===== config.mk =====
export PLATFORM = ihp-sg13g2
export DESIGN_NAME = program_loader
export DESIGN_NICKNAME = d
export VERILOG_FILES = /design/src/rtl/program_loader.sv
export SDC_FILE = /design/constraint.sdc
export NUM_CORES = 1
export LEC_CHECK = 0
export ABC_CLOCK_PERIOD_IN_PS = 1500
export BUFFER_PORTS_ARGS = -buffer_cell sg13g2_buf_2
export CORE_MARGIN = 18
export CORE_UTILIZATION = 59
export CTS_CLUSTER_SIZE = 7
export DETAILED_ROUTE_END_ITERATION = 8
export PLACE_DENSITY = 0.82
export SLEW_MARGIN = 10
export SYNTH_ARGS = -nofsm -noshare
export SYNTH_HDL_FRONTEND = slang
export SYNTH_SLANG_ARGS = --single-unit

===== constraint.sdc =====
create_clock -name clock -period 1.5 [get_ports clock]
set_input_delay 0.3 -clock clock [delete_from_list [all_inputs] [get_ports clock]]
set_output_delay 0.3 -clock clock [all_outputs]
set_load 0.03 [all_outputs]

===== src/rtl/program_loader.sv =====
`timescale 1ns/1ps
// Program-load feeder: takes a framed byte stream, assembles 16-bit instruction words, drives the
// program-memory write port, checks the XOR checksum and releases start_execution after load_done.
module program_loader #(
  parameter int ADDR_WIDTH     = 5,
  parameter int TIMEOUT_CYCLES = 1023
) (
  input  logic                  clock,
  input  logic                  reset,
  input  logic [7:0]            byte_in,
  input  logic                  byte_valid,
  output logic                  byte_ready,
  output logic [15:0]           prog_data_out,
  output logic [ADDR_WIDTH-1:0] prog_addr,
  output logic                  prog_write_enable,
  input  logic                  sys_load_done,
  output logic                  start_execution,
  output logic                  busy,
  output logic [1:0]            error_code
);

  localparam int MAX_WORDS = 1 << ADDR_WIDTH;
  localparam int TW        = $clog2(TIMEOUT_CYCLES + 1);
  localparam logic [TW-1:0] TIMEOUT_LAST = TW'(TIMEOUT_CYCLES - 1);

  typedef enum logic [2:0] {
    S_IDLE, S_HI, S_LO, S_WRITE, S_CSUM, S_WAIT_DONE, S_RUN, S_ERROR
  } state_t;

  state_t                  state_q, state_d;
  logic [7:0]              csum_q, csum_d;
  logic [7:0]              hi_q, hi_d;
  logic [7:0]              remaining_q, remaining_d;
  logic [ADDR_WIDTH-1:0]   addr_q, addr_d;
  logic [TW-1:0]           idle_q, idle_d;
  logic [15:0]             prog_data_q, prog_data_d;
  logic [ADDR_WIDTH-1:0]   prog_addr_q, prog_addr_d;
  logic                    prog_we_q, prog_we_d;
  logic                    start_q, start_d;
  logic                    busy_q, busy_d;
  logic [1:0]              error_code_q, error_code_d;
  logic                    accept;

  // Valid/ready: a byte transfers on a rising edge where byte_valid && byte_ready; the source
  // holds byte_in stable until then, and byte_valid has no effect while byte_ready is low.
  assign byte_ready = !reset && ((state_q == S_IDLE) || (state_q == S_HI) ||
                                 (state_q == S_LO)   || (state_q == S_CSUM));
  assign accept     = byte_valid && byte_ready;

  always_comb begin
    state_d      = state_q;
    csum_d       = csum_q;
    hi_d         = hi_q;
    remaining_d  = remaining_q;
    addr_d       = addr_q;
    idle_d       = idle_q;
    prog_data_d  = prog_data_q;
    prog_addr_d  = prog_addr_q;
    prog_we_d    = 1'b0;
    error_code_d = error_code_q;

    case (state_q)
      S_IDLE: begin
        if (accept) begin
          csum_d      = byte_in;
          remaining_d = byte_in;
          if (byte_in == 8'd0 || int'(byte_in) > MAX_WORDS) begin
            state_d      = S_ERROR;
            error_code_d = 2'd1;
          end else begin
            addr_d  = '0;
            idle_d  = '0;
            state_d = S_HI;
          end
        end
      end
      S_HI: begin
        if (accept) begin
          hi_d    = byte_in;
          csum_d  = csum_q ^ byte_in;
          idle_d  = '0;
          state_d = S_LO;
        end
      end
      S_LO: begin
        if (accept) begin
          csum_d      = csum_q ^ byte_in;
          prog_we_d   = 1'b1;
          prog_addr_d = addr_q;
          prog_data_d = {hi_q, byte_in};
          idle_d      = '0;
          state_d     = S_WRITE;
        end
      end
      S_WRITE: begin
        remaining_d = remaining_q - 8'd1;
        addr_d      = addr_q + ADDR_WIDTH'(1);
        idle_d      = '0;
        state_d     = (remaining_q == 8'd1) ? S_CSUM : S_HI;
      end
      S_CSUM: begin
        if (accept) begin
          idle_d = '0;
          if (byte_in == csum_q) begin
            state_d = S_WAIT_DONE;
          end else begin
            state_d      = S_ERROR;
            error_code_d = 2'd2;
          end
        end
      end
      S_WAIT_DONE: begin
        if (sys_load_done) state_d = S_RUN;
      end
      default: ;
    endcase

    // Inter-byte watchdog; an accept on the expiry edge has already moved the state on.
    if ((state_q == S_HI || state_q == S_LO || state_q == S_CSUM) && !accept) begin
      if (idle_q == TIMEOUT_LAST) begin
        state_d      = S_ERROR;
        error_code_d = 2'd3;
      end else begin
        idle_d = idle_q + TW'(1);
      end
    end

    busy_d  = (state_d == S_HI) || (state_d == S_LO) || (state_d == S_WRITE) ||
              (state_d == S_CSUM) || (state_d == S_WAIT_DONE);
    start_d = (state_d == S_RUN);
  end

  always_ff @(posedge clock) begin
    if (reset) begin
      state_q      <= S_IDLE;
      csum_q       <= '0;
      hi_q         <= '0;
      remaining_q  <= '0;
      addr_q       <= '0;
      idle_q       <= '0;
      prog_data_q  <= '0;
      prog_addr_q  <= '0;
      prog_we_q    <= 1'b0;
      start_q      <= 1'b0;
      busy_q       <= 1'b0;
      error_code_q <= '0;
    end else begin
      state_q      <= state_d;
      csum_q       <= csum_d;
      hi_q         <= hi_d;
      remaining_q  <= remaining_d;
      addr_q       <= addr_d;
      idle_q       <= idle_d;
      prog_data_q  <= prog_data_d;
      prog_addr_q  <= prog_addr_d;
      prog_we_q    <= prog_we_d;
      start_q      <= start_d;
      busy_q       <= busy_d;
      error_code_q <= error_code_d;
    end
  end

  assign prog_data_out     = prog_data_q;
  assign prog_addr         = prog_addr_q;
  assign prog_write_enable = prog_we_q;
  assign start_execution   = start_q;
  assign busy              = busy_q;
  assign error_code        = error_code_q;

endmodule


==> results of run 1 <==
## metal layers
layer | up-vias | GRT usage | routed length [µm]
Metal1 | 1683 | - | -
Metal5 | - | 0 | 9
Metal4 | 3 | 0.00187 | 622
Metal2 | 1388 | 0.219 | 6100
Metal3 | 128 | 0.129 | 4980
## worst max path at each step
stage	startpoint	to	slack (ns)	depth (start not counted)
after floorplan	byte_in[6]	busy	0.30	6
after global placement	byte_in[1]	busy	0.12	6
after detailed placement	byte_in[3]	idle_q[0]	0.08	7
after CTS	state_q[0]	byte_ready	0.01	6
after global routing	state_q[0]	byte_ready	0.01	6
final	state_q[1]	byte_ready	0.12	5
## flip-flops by register name, indices dropped and copies added, names as in the netlist
name	cells
csum_q	8
state_q	3
remaining_q	8
idle_q	10
prog_addr	5
start_execution	1
prog_write_enable	1
hi_q	8
prog_data_out	16
error_code	2
addr_q	5
busy	1
## logic make-up after synthesis
logic type / Yosys count / share of synthesized area
AO/OA/AOI/OAI: 100 / 0.146
XOR/XNOR: 18 / 0.0399
buffers and inverters: 40 / 0.0499
flip-flops: 68 / 0.508
multiplexers: 1 / 0.00277
other: 1 / 0.00111
AND/OR/NAND/NOR: 187 / 0.251
## cell usage after synthesis (3+ instances only)
master and count:
nand2_1 72, dfrbpq_1 68, a21oi_1 52, nor2_1 30
o21ai_1 28, buf_1 18, nand2b_1 15, a22oi_1 14
nand3_1 14, inv_1 12, nor3_1 10, xor2_1 10
nor4_1 9, and2_1 8, xnor2_1 8, buf_2 6
nand3b_1 5, or2_1 4, or4_1 4, a21o_1 3
a221oi_1 3, nor3_2 3, or3_1 3
## final cells by class
cell class / instances / area, µm²
Timing Repair Buffer: 76 / 640
Inverter: 12 / 65.3
Clock inverter: 12 / 65.3
Multi-Input combinational cell: 306 / 2900
Tie cell: 68 / 494
Sequential cell: 68 / 3330
Clock buffer: 17 / 392
Fill cell: 501 / 2840
## power by group
| part | switching (mW) | internal (mW) | total (mW) |
|---|---|---|---|
| Sequential | 0.0387 | 2.54 | 2.58 |
| Combinational | 0.247 | 0.138 | 0.385 |
| Clock | 0.500 | 0.825 | 1.33 |
| Total | 0.786 | 3.50 | 4.29 |
## cells in the final DEF, fill, tap and decap left out, drive strengths merged, types with 3 or more instances in the layout
master,n
nand2,72
or3,3
xor2,10
a22oi,14
nand3,14
nand2b,15
xnor2,8
and2,8
a21oi,52
inv,24
or4,4
dfrbpq,68
tiehi,68
a221oi,3
a21o,3
nand3b,5
nor3,13
nor4,11
nor2,31
o21ai,28
or2,4
buf,93
## worst max-delay path, stage by stage (launching register included)
cell      delay (ns)
dfrbpq_1        0.24
buf_2           0.15
nor2_2          0.10
nor2_1          0.05
nor2_1          0.08
buf_2           0.14
## per-stage QoR
| stage | utilization | setup slack [ns] | area, µm² | std cells |
|---|---|---|---|---|
| floorplan | - | 0.297 | 7040 | 482 |
| global placement | 0.691 | 0.122 | 7410 | 530 |
| detailed placement | 0.691 | 0.0808 | 7410 | 530 |
| CTS | 0.733 | 0.0134 | 7870 | 559 |
| global route | 0.735 | 0.0104 | 7890 | 559 |
| finish | 0.735 | 0.117 | 7890 | 559 |
## repair_timing
item,4_1_cts,5_1_grt
setup endpoints to repair,0,1
hold buffers,0,0
resized for setup,0,6
==> metrics.txt, run 1 <==
# TYPE chip_impl_metric gauge
chip_impl_info{name="outcome",value="finished, violations left"} 1
chip_impl_info{name="failed_checks",value="fanout limit"} 1
chip_impl_metric{name="clk_latency",unit="ns"} 0.32
chip_impl_metric{name="vias_per_cell",unit=""} 5.73
chip_impl_metric{name="drv_cap",unit=""} 0
chip_impl_info{name="rr_startpoint",value="state_q[1]"} 1
chip_impl_metric{name="timing_max_transition_violations_final",unit=""} 0
chip_impl_metric{name="path_max_fanout",unit=""} 7
chip_impl_metric{name="final_net_count",unit=""} 561
chip_impl_info{name="worst_r2r_endpoint",value="idle_q[6]"} 1
chip_impl_metric{name="vias",unit=""} 3202
chip_impl_metric{name="yosysWarningCount",unit=""} 1
chip_impl_metric{name="timing.fmax",unit="MHz"} 723
chip_impl_metric{name="chipHeight",unit="µm"} 141
chip_impl_metric{name="drt_first_iter_violations",unit=""} 256
chip_impl_metric{name="grt_start_max_net_pins",unit=""} 17
chip_impl_info{name="cts_tree",value="built"} 1
chip_impl_metric{name="layout_area_growth_over_synthesis",unit="%"} 20.4
chip_impl_metric{name="synth_seq_area_share",unit=""} 0.508
chip_impl_metric{name="cellPowerDensity",unit="mW/mm²"} 544
chip_impl_metric{name="antenna_found_initial",unit=""} 0
chip_impl_metric{name="grt_overflow",unit=""} 0
chip_impl_info{name="grt_setup_unrepaired",value="false"} 1
chip_impl_metric{name="final.min_clock_period",unit="ns"} 1.38
chip_impl_metric{name="worstPathRequired",unit="ns"} 1.20
chip_impl_metric{name="fin_worst_skew",unit="ns"} 0.00169
chip_impl_metric{name="whs_path_depth",unit=""} 3
chip_impl_metric{name="cts-htree-levels",unit=""} 4
chip_impl_metric{name="final-hold-violation-count",unit=""} 0
chip_impl_metric{name="syn_inst",unit=""} 415
chip_impl_metric{name="synth_top_area_frac",unit=""} 0.508
chip_impl_metric{name="power",unit="mW"} 4.29
chip_impl_metric{name="slew_headroom",unit=""} 0.861
chip_impl_metric{name="worst-r2r-cell-count",unit=""} 6
chip_impl_metric{name="vdd.ir_drop.worst",unit="mV"} 9.57
chip_impl_info{name="end_kind",value="output port"} 1
chip_impl_metric{name="drt_first_pass_iters",unit=""} 4
chip_impl_metric{name="start_util",unit=""} 0.611
chip_impl_metric{name="final_antenna_net_count",unit=""} 0
chip_impl_metric{name="timing.final.setup_violations",unit=""} 0
chip_impl_metric{name="routed_wirelength",unit="µm"} 11700
chip_impl_metric{name="ctsLongestPathBuffers",unit=""} 2
chip_impl_metric{name="die_w",unit="µm"} 141
chip_impl_metric{name="synthDistinctLibCells",unit=""} 33
chip_impl_metric{name="die_area",unit="mm²"} 0.0200
chip_impl_metric{name="finalCritPeriodShare",unit=""} 0.922
chip_impl_info{name="worstSetupStartpointType",value="flip-flop"} 1
chip_impl_info{name="netlist_top_cells_area",value="dfrbpq_1 (51%), nand2_1 (8.0%), a21oi_1 (7.2%)"} 1
chip_impl_metric{name="antenna_cells_inserted",unit=""} 0
chip_impl_info{name="synth_largest_area_cell",value="dfrbpq_1"} 1
chip_impl_metric{name="core",unit="mm²"} 0.0107
chip_impl_metric{name="count_of_clock_tree_sinks",unit=""} 68
chip_impl_metric{name="synthesis.area_per_instance",unit="µm²"} 15.8
chip_impl_metric{name="worst_ep_arrival",unit="ns"} 1.08
chip_impl_metric{name="post-route-drc-count",unit=""} 0
chip_impl_metric{name="worstMarginPinSlew",unit="ns"} 0.348
chip_impl_metric{name="dpl.hpwl",unit="µm"} 8990
chip_impl_metric{name="num_rows",unit=""} 27
chip_impl_metric{name="cts_inserted_buffers",unit=""} 17
chip_impl_metric{name="routabilityCongestion",unit=""} 0.477
chip_impl_metric{name="grt_pass1_wl",unit="µm"} 19200
chip_impl_metric{name="tns",unit="ns"} 0
chip_impl_metric{name="routed_wire_length_per_instance",unit="µm"} 20.9
chip_impl_metric{name="r2r_slack",unit="ns"} 0.16
chip_impl_info{name="clock-root-buffer",value="buf_4"} 1
chip_impl_metric{name="first_global_vias",unit=""} 3260
chip_impl_info{name="post_synth_top_flop",value="dfrbpq_1"} 1
chip_impl_metric{name="cts_setup_buffers",unit=""} 0
chip_impl_info{name="critical_path_class",value="reg2out"} 1
chip_impl_metric{name="floorplan.io_pins",unit=""} 39
chip_impl_info{name="hp-class",value="in2reg"} 1
chip_impl_metric{name="drive_gt1_frac",unit=""} 0.125
chip_impl_metric{name="yosys_register_bits",unit=""} 68
chip_impl_metric{name="syn-cell-area",unit="mm²"} 0.00655
chip_impl_metric{name="taps",unit=""} 0
chip_impl_metric{name="power.leakage",unit="nW"} 216
chip_impl_info{name="hold_path_startpoint",value="byte_in[0]"} 1
chip_impl_metric{name="worst_setup_hold_path_clk_slew",unit="ns"} 0.03
chip_impl_metric{name="max_fanout_violation_count",unit=""} 1
chip_impl_info{name="worst_hold_path.endpoint",value="prog_data_out[0]"} 1
chip_impl_metric{name="worst_hold_slack",unit="ns"} 0.212
chip_impl_metric{name="number_of_buffer_cells_added_on_primary_ports",unit=""} 38
chip_impl_metric{name="grt_util_all_layers",unit=""} 0.0848
Note: power is estimated with default switching activity, not from simulation.
==> run 2, diff against run 1 <==
--- a/config.mk
+++ b/config.mk
@@ -6,12 +6,12 @@
 export NUM_CORES = 1
 export LEC_CHECK = 0
 export ABC_CLOCK_PERIOD_IN_PS = 1500
-export BUFFER_PORTS_ARGS = -buffer_cell sg13g2_buf_2
 export CORE_MARGIN = 18
-export CORE_UTILIZATION = 59
+export CORE_UTILIZATION = 62
 export CTS_CLUSTER_SIZE = 7
 export DETAILED_ROUTE_END_ITERATION = 8
-export PLACE_DENSITY = 0.82
+export DONT_BUFFER_PORTS = 1
+export PLACE_DENSITY = 0.81
 export SLEW_MARGIN = 10
 export SYNTH_ARGS = -nofsm -noshare
 export SYNTH_HDL_FRONTEND = slang
==> run 2 against run 1 <==
The flow still finishes with violations (fanout limit). Routed wire length grew 2.0%. Non-clock buffer count shrank 48. Maximum frequency grew 0.14%. Hold slack lost 0.18 ns. Sequential power is essentially flat. Cell area shrank 5.6%.
==> metrics.txt, run 2 (synthesis gave the netlist of run 1 again) <==
# TYPE chip_impl_metric gauge
chip_impl_metric{name="die_w",unit="µm"} 139
chip_impl_metric{name="die_area",unit="mm²"} 0.0193
chip_impl_metric{name="drt_first_pass_iters",unit=""} 4
chip_impl_metric{name="fin_worst_skew",unit="ns"} 0.00459
chip_impl_metric{name="timing_max_transition_violations_final",unit=""} 0
chip_impl_metric{name="slew_headroom",unit=""} 0.874
chip_impl_metric{name="final_net_count",unit=""} 513
chip_impl_info{name="worst_r2r_endpoint",value="idle_q[5]"} 1
chip_impl_metric{name="final_antenna_net_count",unit=""} 0
chip_impl_info{name="critPathSlowestCell",value="dfrbpq_1"} 1
chip_impl_info{name="end_kind",value="output port"} 1
chip_impl_metric{name="drive_gt1_frac",unit=""} 0.0528
chip_impl_metric{name="whs_path_depth",unit=""} 1
chip_impl_metric{name="drv_cap",unit=""} 0
chip_impl_metric{name="timing.fmax",unit="MHz"} 724
chip_impl_metric{name="grt_overflow",unit=""} 0
chip_impl_metric{name="final-hold-violation-count",unit=""} 0
chip_impl_metric{name="dr_wl_metal3",unit="µm"} 4850
chip_impl_metric{name="core",unit="mm²"} 0.0100
chip_impl_info{name="grt_setup_unrepaired",value="false"} 1
chip_impl_metric{name="count_of_clock_tree_sinks",unit=""} 68
chip_impl_metric{name="drt-metal2-wl",unit="µm"} 6620
chip_impl_metric{name="post-route-util",unit=""} 0.741
chip_impl_metric{name="path_max_fanout",unit=""} 7
chip_impl_metric{name="grt_start_max_net_pins",unit=""} 59
chip_impl_metric{name="power.leakage",unit="nW"} 199
chip_impl_info{name="layout.cells.most_common",value="nand2_1"} 1
chip_impl_metric{name="ctsLongestPathBuffers",unit=""} 2
chip_impl_metric{name="worstMarginPinSlew",unit="ns"} 0.316
chip_impl_metric{name="worst_setup_hold_path_clk_slew",unit="ns"} 0.03
chip_impl_metric{name="max_fanout_violation_count",unit=""} 1
chip_impl_metric{name="dpl.hpwl",unit="µm"} 8770
chip_impl_metric{name="worst_ep_arrival",unit="ns"} 1.08
chip_impl_metric{name="r2r_slack",unit="ns"} 0.17
chip_impl_metric{name="grt_pass1_wl",unit="µm"} 19400
chip_impl_metric{name="taps",unit=""} 0
chip_impl_metric{name="tns",unit="ns"} 0
chip_impl_metric{name="layout_area_growth_over_synthesis",unit="%"} 13.7
chip_impl_metric{name="vias_per_cell",unit=""} 5.95
chip_impl_metric{name="cts-htree-levels",unit=""} 4
chip_impl_metric{name="routed_wire_length_per_instance",unit="µm"} 23.4
chip_impl_metric{name="routabilityCongestion",unit=""} 0.467
chip_impl_metric{name="cellPowerDensity",unit="mW/mm²"} 570
chip_impl_metric{name="cts_inserted_buffers",unit=""} 17
chip_impl_metric{name="antenna_found_initial",unit=""} 0
chip_impl_info{name="cts_tree",value="built"} 1
chip_impl_info{name="mostFrequentLayoutCells",value="nand2_1 (72), tiehi (68), dfrbpq_1 (67), a21oi_1 (52), nor2_1 (29)"} 1
chip_impl_metric{name="max_stage_delay",unit="ns"} 0.23
chip_impl_info{name="worst_hold_path.endpoint",value="remaining_q[0]"} 1
chip_impl_info{name="worstSetupStartpointType",value="flip-flop"} 1
chip_impl_metric{name="start_util",unit=""} 0.652
chip_impl_metric{name="clk_latency",unit="ns"} 0.33
chip_impl_metric{name="final.min_clock_period",unit="ns"} 1.38
chip_impl_info{name="rr_startpoint",value="state_q[1]"} 1
chip_impl_metric{name="routed_wirelength",unit="µm"} 11900
chip_impl_metric{name="vias",unit=""} 3039
chip_impl_metric{name="drt_first_iter_violations",unit=""} 273
chip_impl_metric{name="floorplan.io_pins",unit=""} 39
chip_impl_metric{name="first_global_vias",unit=""} 3060
chip_impl_metric{name="timing.final.setup_violations",unit=""} 0
chip_impl_metric{name="wl_metal4",unit="µm"} 467
chip_impl_metric{name="chipHeight",unit="µm"} 139
chip_impl_info{name="hp-class",value="in2reg"} 1
chip_impl_metric{name="worst-r2r-cell-count",unit=""} 6
chip_impl_metric{name="post-route-drc-count",unit=""} 0
chip_impl_info{name="clock-root-buffer",value="buf_4"} 1
chip_impl_info{name="critical_path.cell_chain",value="buf_1, a21oi_1, nor2_1, nor2_2"} 1
chip_impl_metric{name="finalCritPeriodShare",unit=""} 0.920
chip_impl_info{name="hold_path_startpoint",value="reset"} 1
chip_impl_info{name="failed_checks",value="fanout limit"} 1
chip_impl_metric{name="largest_register_ffs",unit=""} 16
chip_impl_metric{name="antenna_cells_inserted",unit=""} 0
chip_impl_metric{name="num_rows",unit=""} 26
chip_impl_info{name="critical_path_class",value="reg2out"} 1
chip_impl_metric{name="number_of_buffer_cells_added_on_primary_ports",unit=""} 0
chip_impl_metric{name="grt_util_all_layers",unit=""} 0.0883
chip_impl_info{name="crit_path_start",value="state_q[0]"} 1
chip_impl_info{name="outcome",value="finished, violations left"} 1
chip_impl_metric{name="vdd.ir_drop.worst",unit="mV"} 4.79
chip_impl_metric{name="worstPathRequired",unit="ns"} 1.20
run 2: cell types whose count changed in the layout (fill, tap and decap cells not counted):
cell | previous run | this run
a21oi_1 | 51 | 52
dfrbpq_1 | 66 | 67
buf_1 | 33 | 26
buf_2 | 41 | 2
dfrbpq_2 | 2 | 1
buf_4 | 3 | 1
a21oi_2 | 1 | 0
run 2: how the worst max path moves through the flow:
stage | to | cells after the start | slack (ns)
after floorplan | busy | 6 | 0.30
after global placement | remaining_q[2] | 6 | 0.20
after detailed placement | remaining_q[5] | 6 | 0.15
after CTS | byte_ready | 4 | 0.09
after global routing | byte_ready | 4 | 0.04
final | byte_ready | 4 | 0.12
run 2: worst max-delay path: cells and delay by family (launching register included):
family	cells	cell delay, ns
simple gates	2	0.24
buf+inv	1	0.17
compound gates	1	0.12
flops	1	0.23
run 2: metrics by stage:
stage | cell area [µm²] | std cells | worst slack [ns] | hold slack [ns] | power [mW]
after floorplan | 7040 | 482 | 0.297 | 0.273 | 2.87
final | 7450 | 511 | 0.119 | 0.0291 | 4.25
after CTS | 7440 | 511 | 0.0895 | 0.0457 | 4.26
after detailed placement | 6980 | 482 | 0.151 | 0.288 | 2.91
after global routing | 7450 | 511 | 0.0396 | 0.0357 | 4.39
after global placement | 6980 | 482 | 0.198 | 0.285 | 2.90
run 2: what timing repair did:
action                                  4_1_cts  5_1_grt
cloned                                        0        0
endpoints found under the setup margin        1        1
resized for setup                             1        1
setup buffers                                 0        0
hold buffers                                  0        0
pin swaps                                     0        1
run 2: cell type report:
| type | instances | area, µm² |
|---|---|---|
| Timing Repair Buffer | 28 | 207 |
| Clock buffer | 17 | 392 |
| Multi-Input combinational cell | 306 | 2890 |
| Fill cell | 447 | 2600 |
| Clock inverter | 12 | 65.3 |
| Sequential cell | 68 | 3330 |
| Tie cell | 68 | 494 |
| Inverter | 12 | 65.3 |
run 2: power by group:
group | total [mW] | internal, mW | switching (mW)
Clock | 1.35 | 0.827 | 0.521
Combinational | 0.310 | 0.115 | 0.195
Sequential | 2.59 | 2.54 | 0.0541
run 2: layer usage:
metal	GRT usage	vias to the layer above	part of all wire
Metal1	-	1594	-
Metal5	0	-	0
Metal2	0.241	1363	0.55
Metal3	0.127	82	0.41
Metal4	0	0	0.039
==> run 3, diff against run 2 <==
--- a/config.mk
+++ b/config.mk
@@ -5,13 +5,13 @@
 export SDC_FILE = /design/constraint.sdc
 export NUM_CORES = 1
 export LEC_CHECK = 0
-export ABC_CLOCK_PERIOD_IN_PS = 1500
+export ABC_CLOCK_PERIOD_IN_PS = 1200
 export CORE_MARGIN = 18
-export CORE_UTILIZATION = 62
+export CORE_UTILIZATION = 56
 export CTS_CLUSTER_SIZE = 7
 export DETAILED_ROUTE_END_ITERATION = 8
 export DONT_BUFFER_PORTS = 1
-export PLACE_DENSITY = 0.81
+export PLACE_DENSITY = 0.77
 export SLEW_MARGIN = 10
 export SYNTH_ARGS = -nofsm -noshare
 export SYNTH_HDL_FRONTEND = slang
==> constraint.sdc (replaced) <==
create_clock -name clock -period 1.2 [get_ports clock]
set_input_delay 0.24 -clock clock [delete_from_list [all_inputs] [get_ports clock]]
set_output_delay 0.24 -clock clock [all_outputs]
set_load 0.03 [all_outputs]
==> run 3 against run 2 <==
The run still ends with fanout limit unresolved. Clock skew shrank 0.0012 ns. Via count up 6.7%. Total power increased by 28%. Largest power group unchanged. Die area up 7.9%. Setup slack worse by 0.087 ns. Non-clock buffer count rose by 33. Critical endpoint unchanged. Sequential share of layout area shrank 3.1 points. First-iteration DRC count shrank 50%. Routed wire length rose by 6.1%.
==> metrics.txt, run 3 (synthesis gave the netlist of run 1 again) <==
# TYPE chip_impl_metric gauge
chip_impl_metric{name="worst_ep_arrival",unit="ns"} 0.93
chip_impl_metric{name="drive_gt1_frac",unit=""} 0.114
chip_impl_metric{name="grt_overflow",unit=""} 0
chip_impl_metric{name="count_of_clock_tree_sinks",unit=""} 68
chip_impl_metric{name="final.min_clock_period",unit="ns"} 1.17
chip_impl_metric{name="timing.fmax",unit="MHz"} 857
chip_impl_metric{name="vias_per_cell",unit=""} 5.96
chip_impl_metric{name="slew_headroom",unit=""} 0.918
chip_impl_info{name="layout.cells.most_common",value="nand2_1"} 1
chip_impl_info{name="critical_path.cell_chain",value="buf_8, a21oi_2, nor2_2, nor2_2, buf_8"} 1
chip_impl_metric{name="max_stage_delay",unit="ns"} 0.22
chip_impl_metric{name="drt_first_iter_violations",unit=""} 137
chip_impl_metric{name="final-hold-violation-count",unit=""} 0
chip_impl_metric{name="ctsLongestPathBuffers",unit=""} 2
chip_impl_metric{name="cts_inserted_buffers",unit=""} 17
chip_impl_metric{name="final_antenna_net_count",unit=""} 0
chip_impl_metric{name="drt_first_pass_iters",unit=""} 4
chip_impl_info{name="crit_path_start",value="state_q[1]"} 1
chip_impl_metric{name="grt_start_max_net_pins",unit=""} 59
chip_impl_metric{name="grt_pass1_wl",unit="µm"} 19800
chip_impl_metric{name="core",unit="mm²"} 0.0114
chip_impl_metric{name="taps",unit=""} 0
chip_impl_metric{name="num_rows",unit=""} 28
chip_impl_metric{name="routed_wirelength",unit="µm"} 12700
chip_impl_info{name="end_kind",value="output port"} 1
chip_impl_info{name="grt_setup_unrepaired",value="true"} 1
chip_impl_metric{name="max_fanout_violation_count",unit=""} 2
chip_impl_metric{name="timing.final.setup_violations",unit=""} 0
chip_impl_info{name="critical-path-top-delay-family",value="flip-flops"} 1
chip_impl_metric{name="worstPathBufferInverterCount",unit=""} 2
chip_impl_metric{name="dpl.hpwl",unit="µm"} 8680
chip_impl_metric{name="clk_latency",unit="ns"} 0.33
chip_impl_metric{name="start_util",unit=""} 0.576
chip_impl_metric{name="fin_worst_skew",unit="ns"} 0.00340
chip_impl_metric{name="worst_setup_hold_path_clk_slew",unit="ns"} 0.03
chip_impl_metric{name="path_max_fanout",unit=""} 6
chip_impl_metric{name="vdd.ir_drop.worst",unit="mV"} 4.87
chip_impl_metric{name="worstMarginPinSlew",unit="ns"} 0.205
chip_impl_metric{name="finalCritPeriodShare",unit=""} 0.973
chip_impl_metric{name="timing_max_transition_violations_final",unit=""} 0
chip_impl_info{name="outcome",value="finished, violations left"} 1
chip_impl_metric{name="final_net_count",unit=""} 546
chip_impl_metric{name="grt_util_all_layers",unit=""} 0.0823
chip_impl_metric{name="power.leakage",unit="nW"} 258
chip_impl_metric{name="antenna_found_initial",unit=""} 0
chip_impl_info{name="critical_path_class",value="reg2out"} 1
chip_impl_metric{name="die_area",unit="mm²"} 0.0208
chip_impl_metric{name="first_global_vias",unit=""} 3211
chip_impl_info{name="cts_tree",value="built"} 1
chip_impl_info{name="hold_path_startpoint",value="byte_in[2]"} 1
chip_impl_metric{name="cts-htree-levels",unit=""} 4
chip_impl_info{name="clock-root-buffer",value="buf_4"} 1
chip_impl_metric{name="num-fill-cells",unit=""} 520
chip_impl_info{name="hp-class",value="in2reg"} 1
chip_impl_metric{name="layout_area_growth_over_synthesis",unit="%"} 22.2
chip_impl_metric{name="number_of_buffer_cells_added_on_primary_ports",unit=""} 0
chip_impl_metric{name="vias",unit=""} 3242
chip_impl_info{name="mostFrequentLayoutCells",value="nand2_1 (72), tiehi (68), dfrbpq_1 (65), a21oi_1 (50), buf_1 (29)"} 1
chip_impl_metric{name="largest_register_ffs",unit=""} 16
chip_impl_metric{name="worst_hold_slack",unit="ns"} 0.0111
chip_impl_metric{name="routed_wire_length_per_instance",unit="µm"} 23.3
chip_impl_metric{name="post-route-drc-count",unit=""} 0
chip_impl_metric{name="routabilityCongestion",unit=""} 0.487
chip_impl_info{name="critPathSlowestCell",value="dfrbpq_2"} 1
chip_impl_metric{name="cellPowerDensity",unit="mW/mm²"} 682
chip_impl_metric{name="floorplan.io_pins",unit=""} 39
chip_impl_metric{name="antenna_cells_inserted",unit=""} 0
chip_impl_info{name="rr_startpoint",value="state_q[2]"} 1
chip_impl_metric{name="worstPathRequired",unit="ns"} 0.96
chip_impl_metric{name="chipHeight",unit="µm"} 144
chip_impl_info{name="failed_checks",value="fanout limit"} 1
chip_impl_info{name="worstSetupStartpointType",value="flip-flop"} 1
chip_impl_metric{name="post-route-util",unit=""} 0.703
chip_impl_metric{name="die_w",unit="µm"} 144
chip_impl_metric{name="drv_cap",unit=""} 0
run 3: routing by layer:
layer | vias to the layer above | track usage | routed length (µm)
Metal1 | 1656 | - | -
Metal2 | 1449 | 0.215 | 6440
Metal3 | 134 | 0.126 | 5500
Metal4 | 3 | 0.000220 | 712
Metal5 | - | 0 | 13
run 3: final cells by class:
| class | count | area, µm² | area share |
|---|---|---|---|
| sequential | 68 | 3340 | 0.417 |
| multi-input combinational | 306 | 2950 | 0.368 |
| timing repair buffer | 61 | 700 | 0.0875 |
| tie | 68 | 494 | 0.0617 |
| clock buffer | 17 | 392 | 0.0490 |
| inverter | 12 | 68.9 | 0.00861 |
| clock inverter | 12 | 65.3 | 0.00816 |
run 3: power breakdown:
| group | switching [mW] | internal [mW] |
|---|---|---|
| Clock | 0.671 | 1.03 |
| Combinational | 0.287 | 0.230 |
| Sequential | 0.0645 | 3.17 |
run 3: worst paths after layout:
| kind | to | depth (start not counted) | slack [ns] |
|---|---|---|---|
| min | prog_data_out[2] | 2 | 0.01 |
| min reg2reg | prog_data_out[9] | 2 | 0.30 |
| max reg2reg | remaining_q[5] | 7 | 0.04 |
| max | byte_ready | 5 | 0.03 |
run 3: timing repair:
action	4_1_cts	5_1_grt
endpoints found under the setup margin	9	51
endpoints found under the hold margin	26	49
setup buffers	5	2
pin swaps	2	7
gates resized for setup	10	19
run 3: stage by stage:
step                      total power, mW  cell area, µm²  worst slack (ns)  instances  TNS, ns
after global placement               3.67            7180           0.00656        499        0
after CTS                            5.40            7720           0.00167        533        0
after global routing                 5.64            8010           -0.0395        544   -0.136
after floorplan                      3.59            7040            0.0565        482        0
after detailed placement             3.69            7180           -0.0433        499   -0.131
final                                5.46            8010            0.0329        544        0
run 3: worst register-to-register path, delay by kind of cell (launching register included):
kind / cells / stage delay [ns]
buffers and inverters: 3 / 0.39
and+or+nand+nor: 2 / 0.27
AOI/OAI and AO/OA: 2 / 0.15
DFF: 1 / 0.22
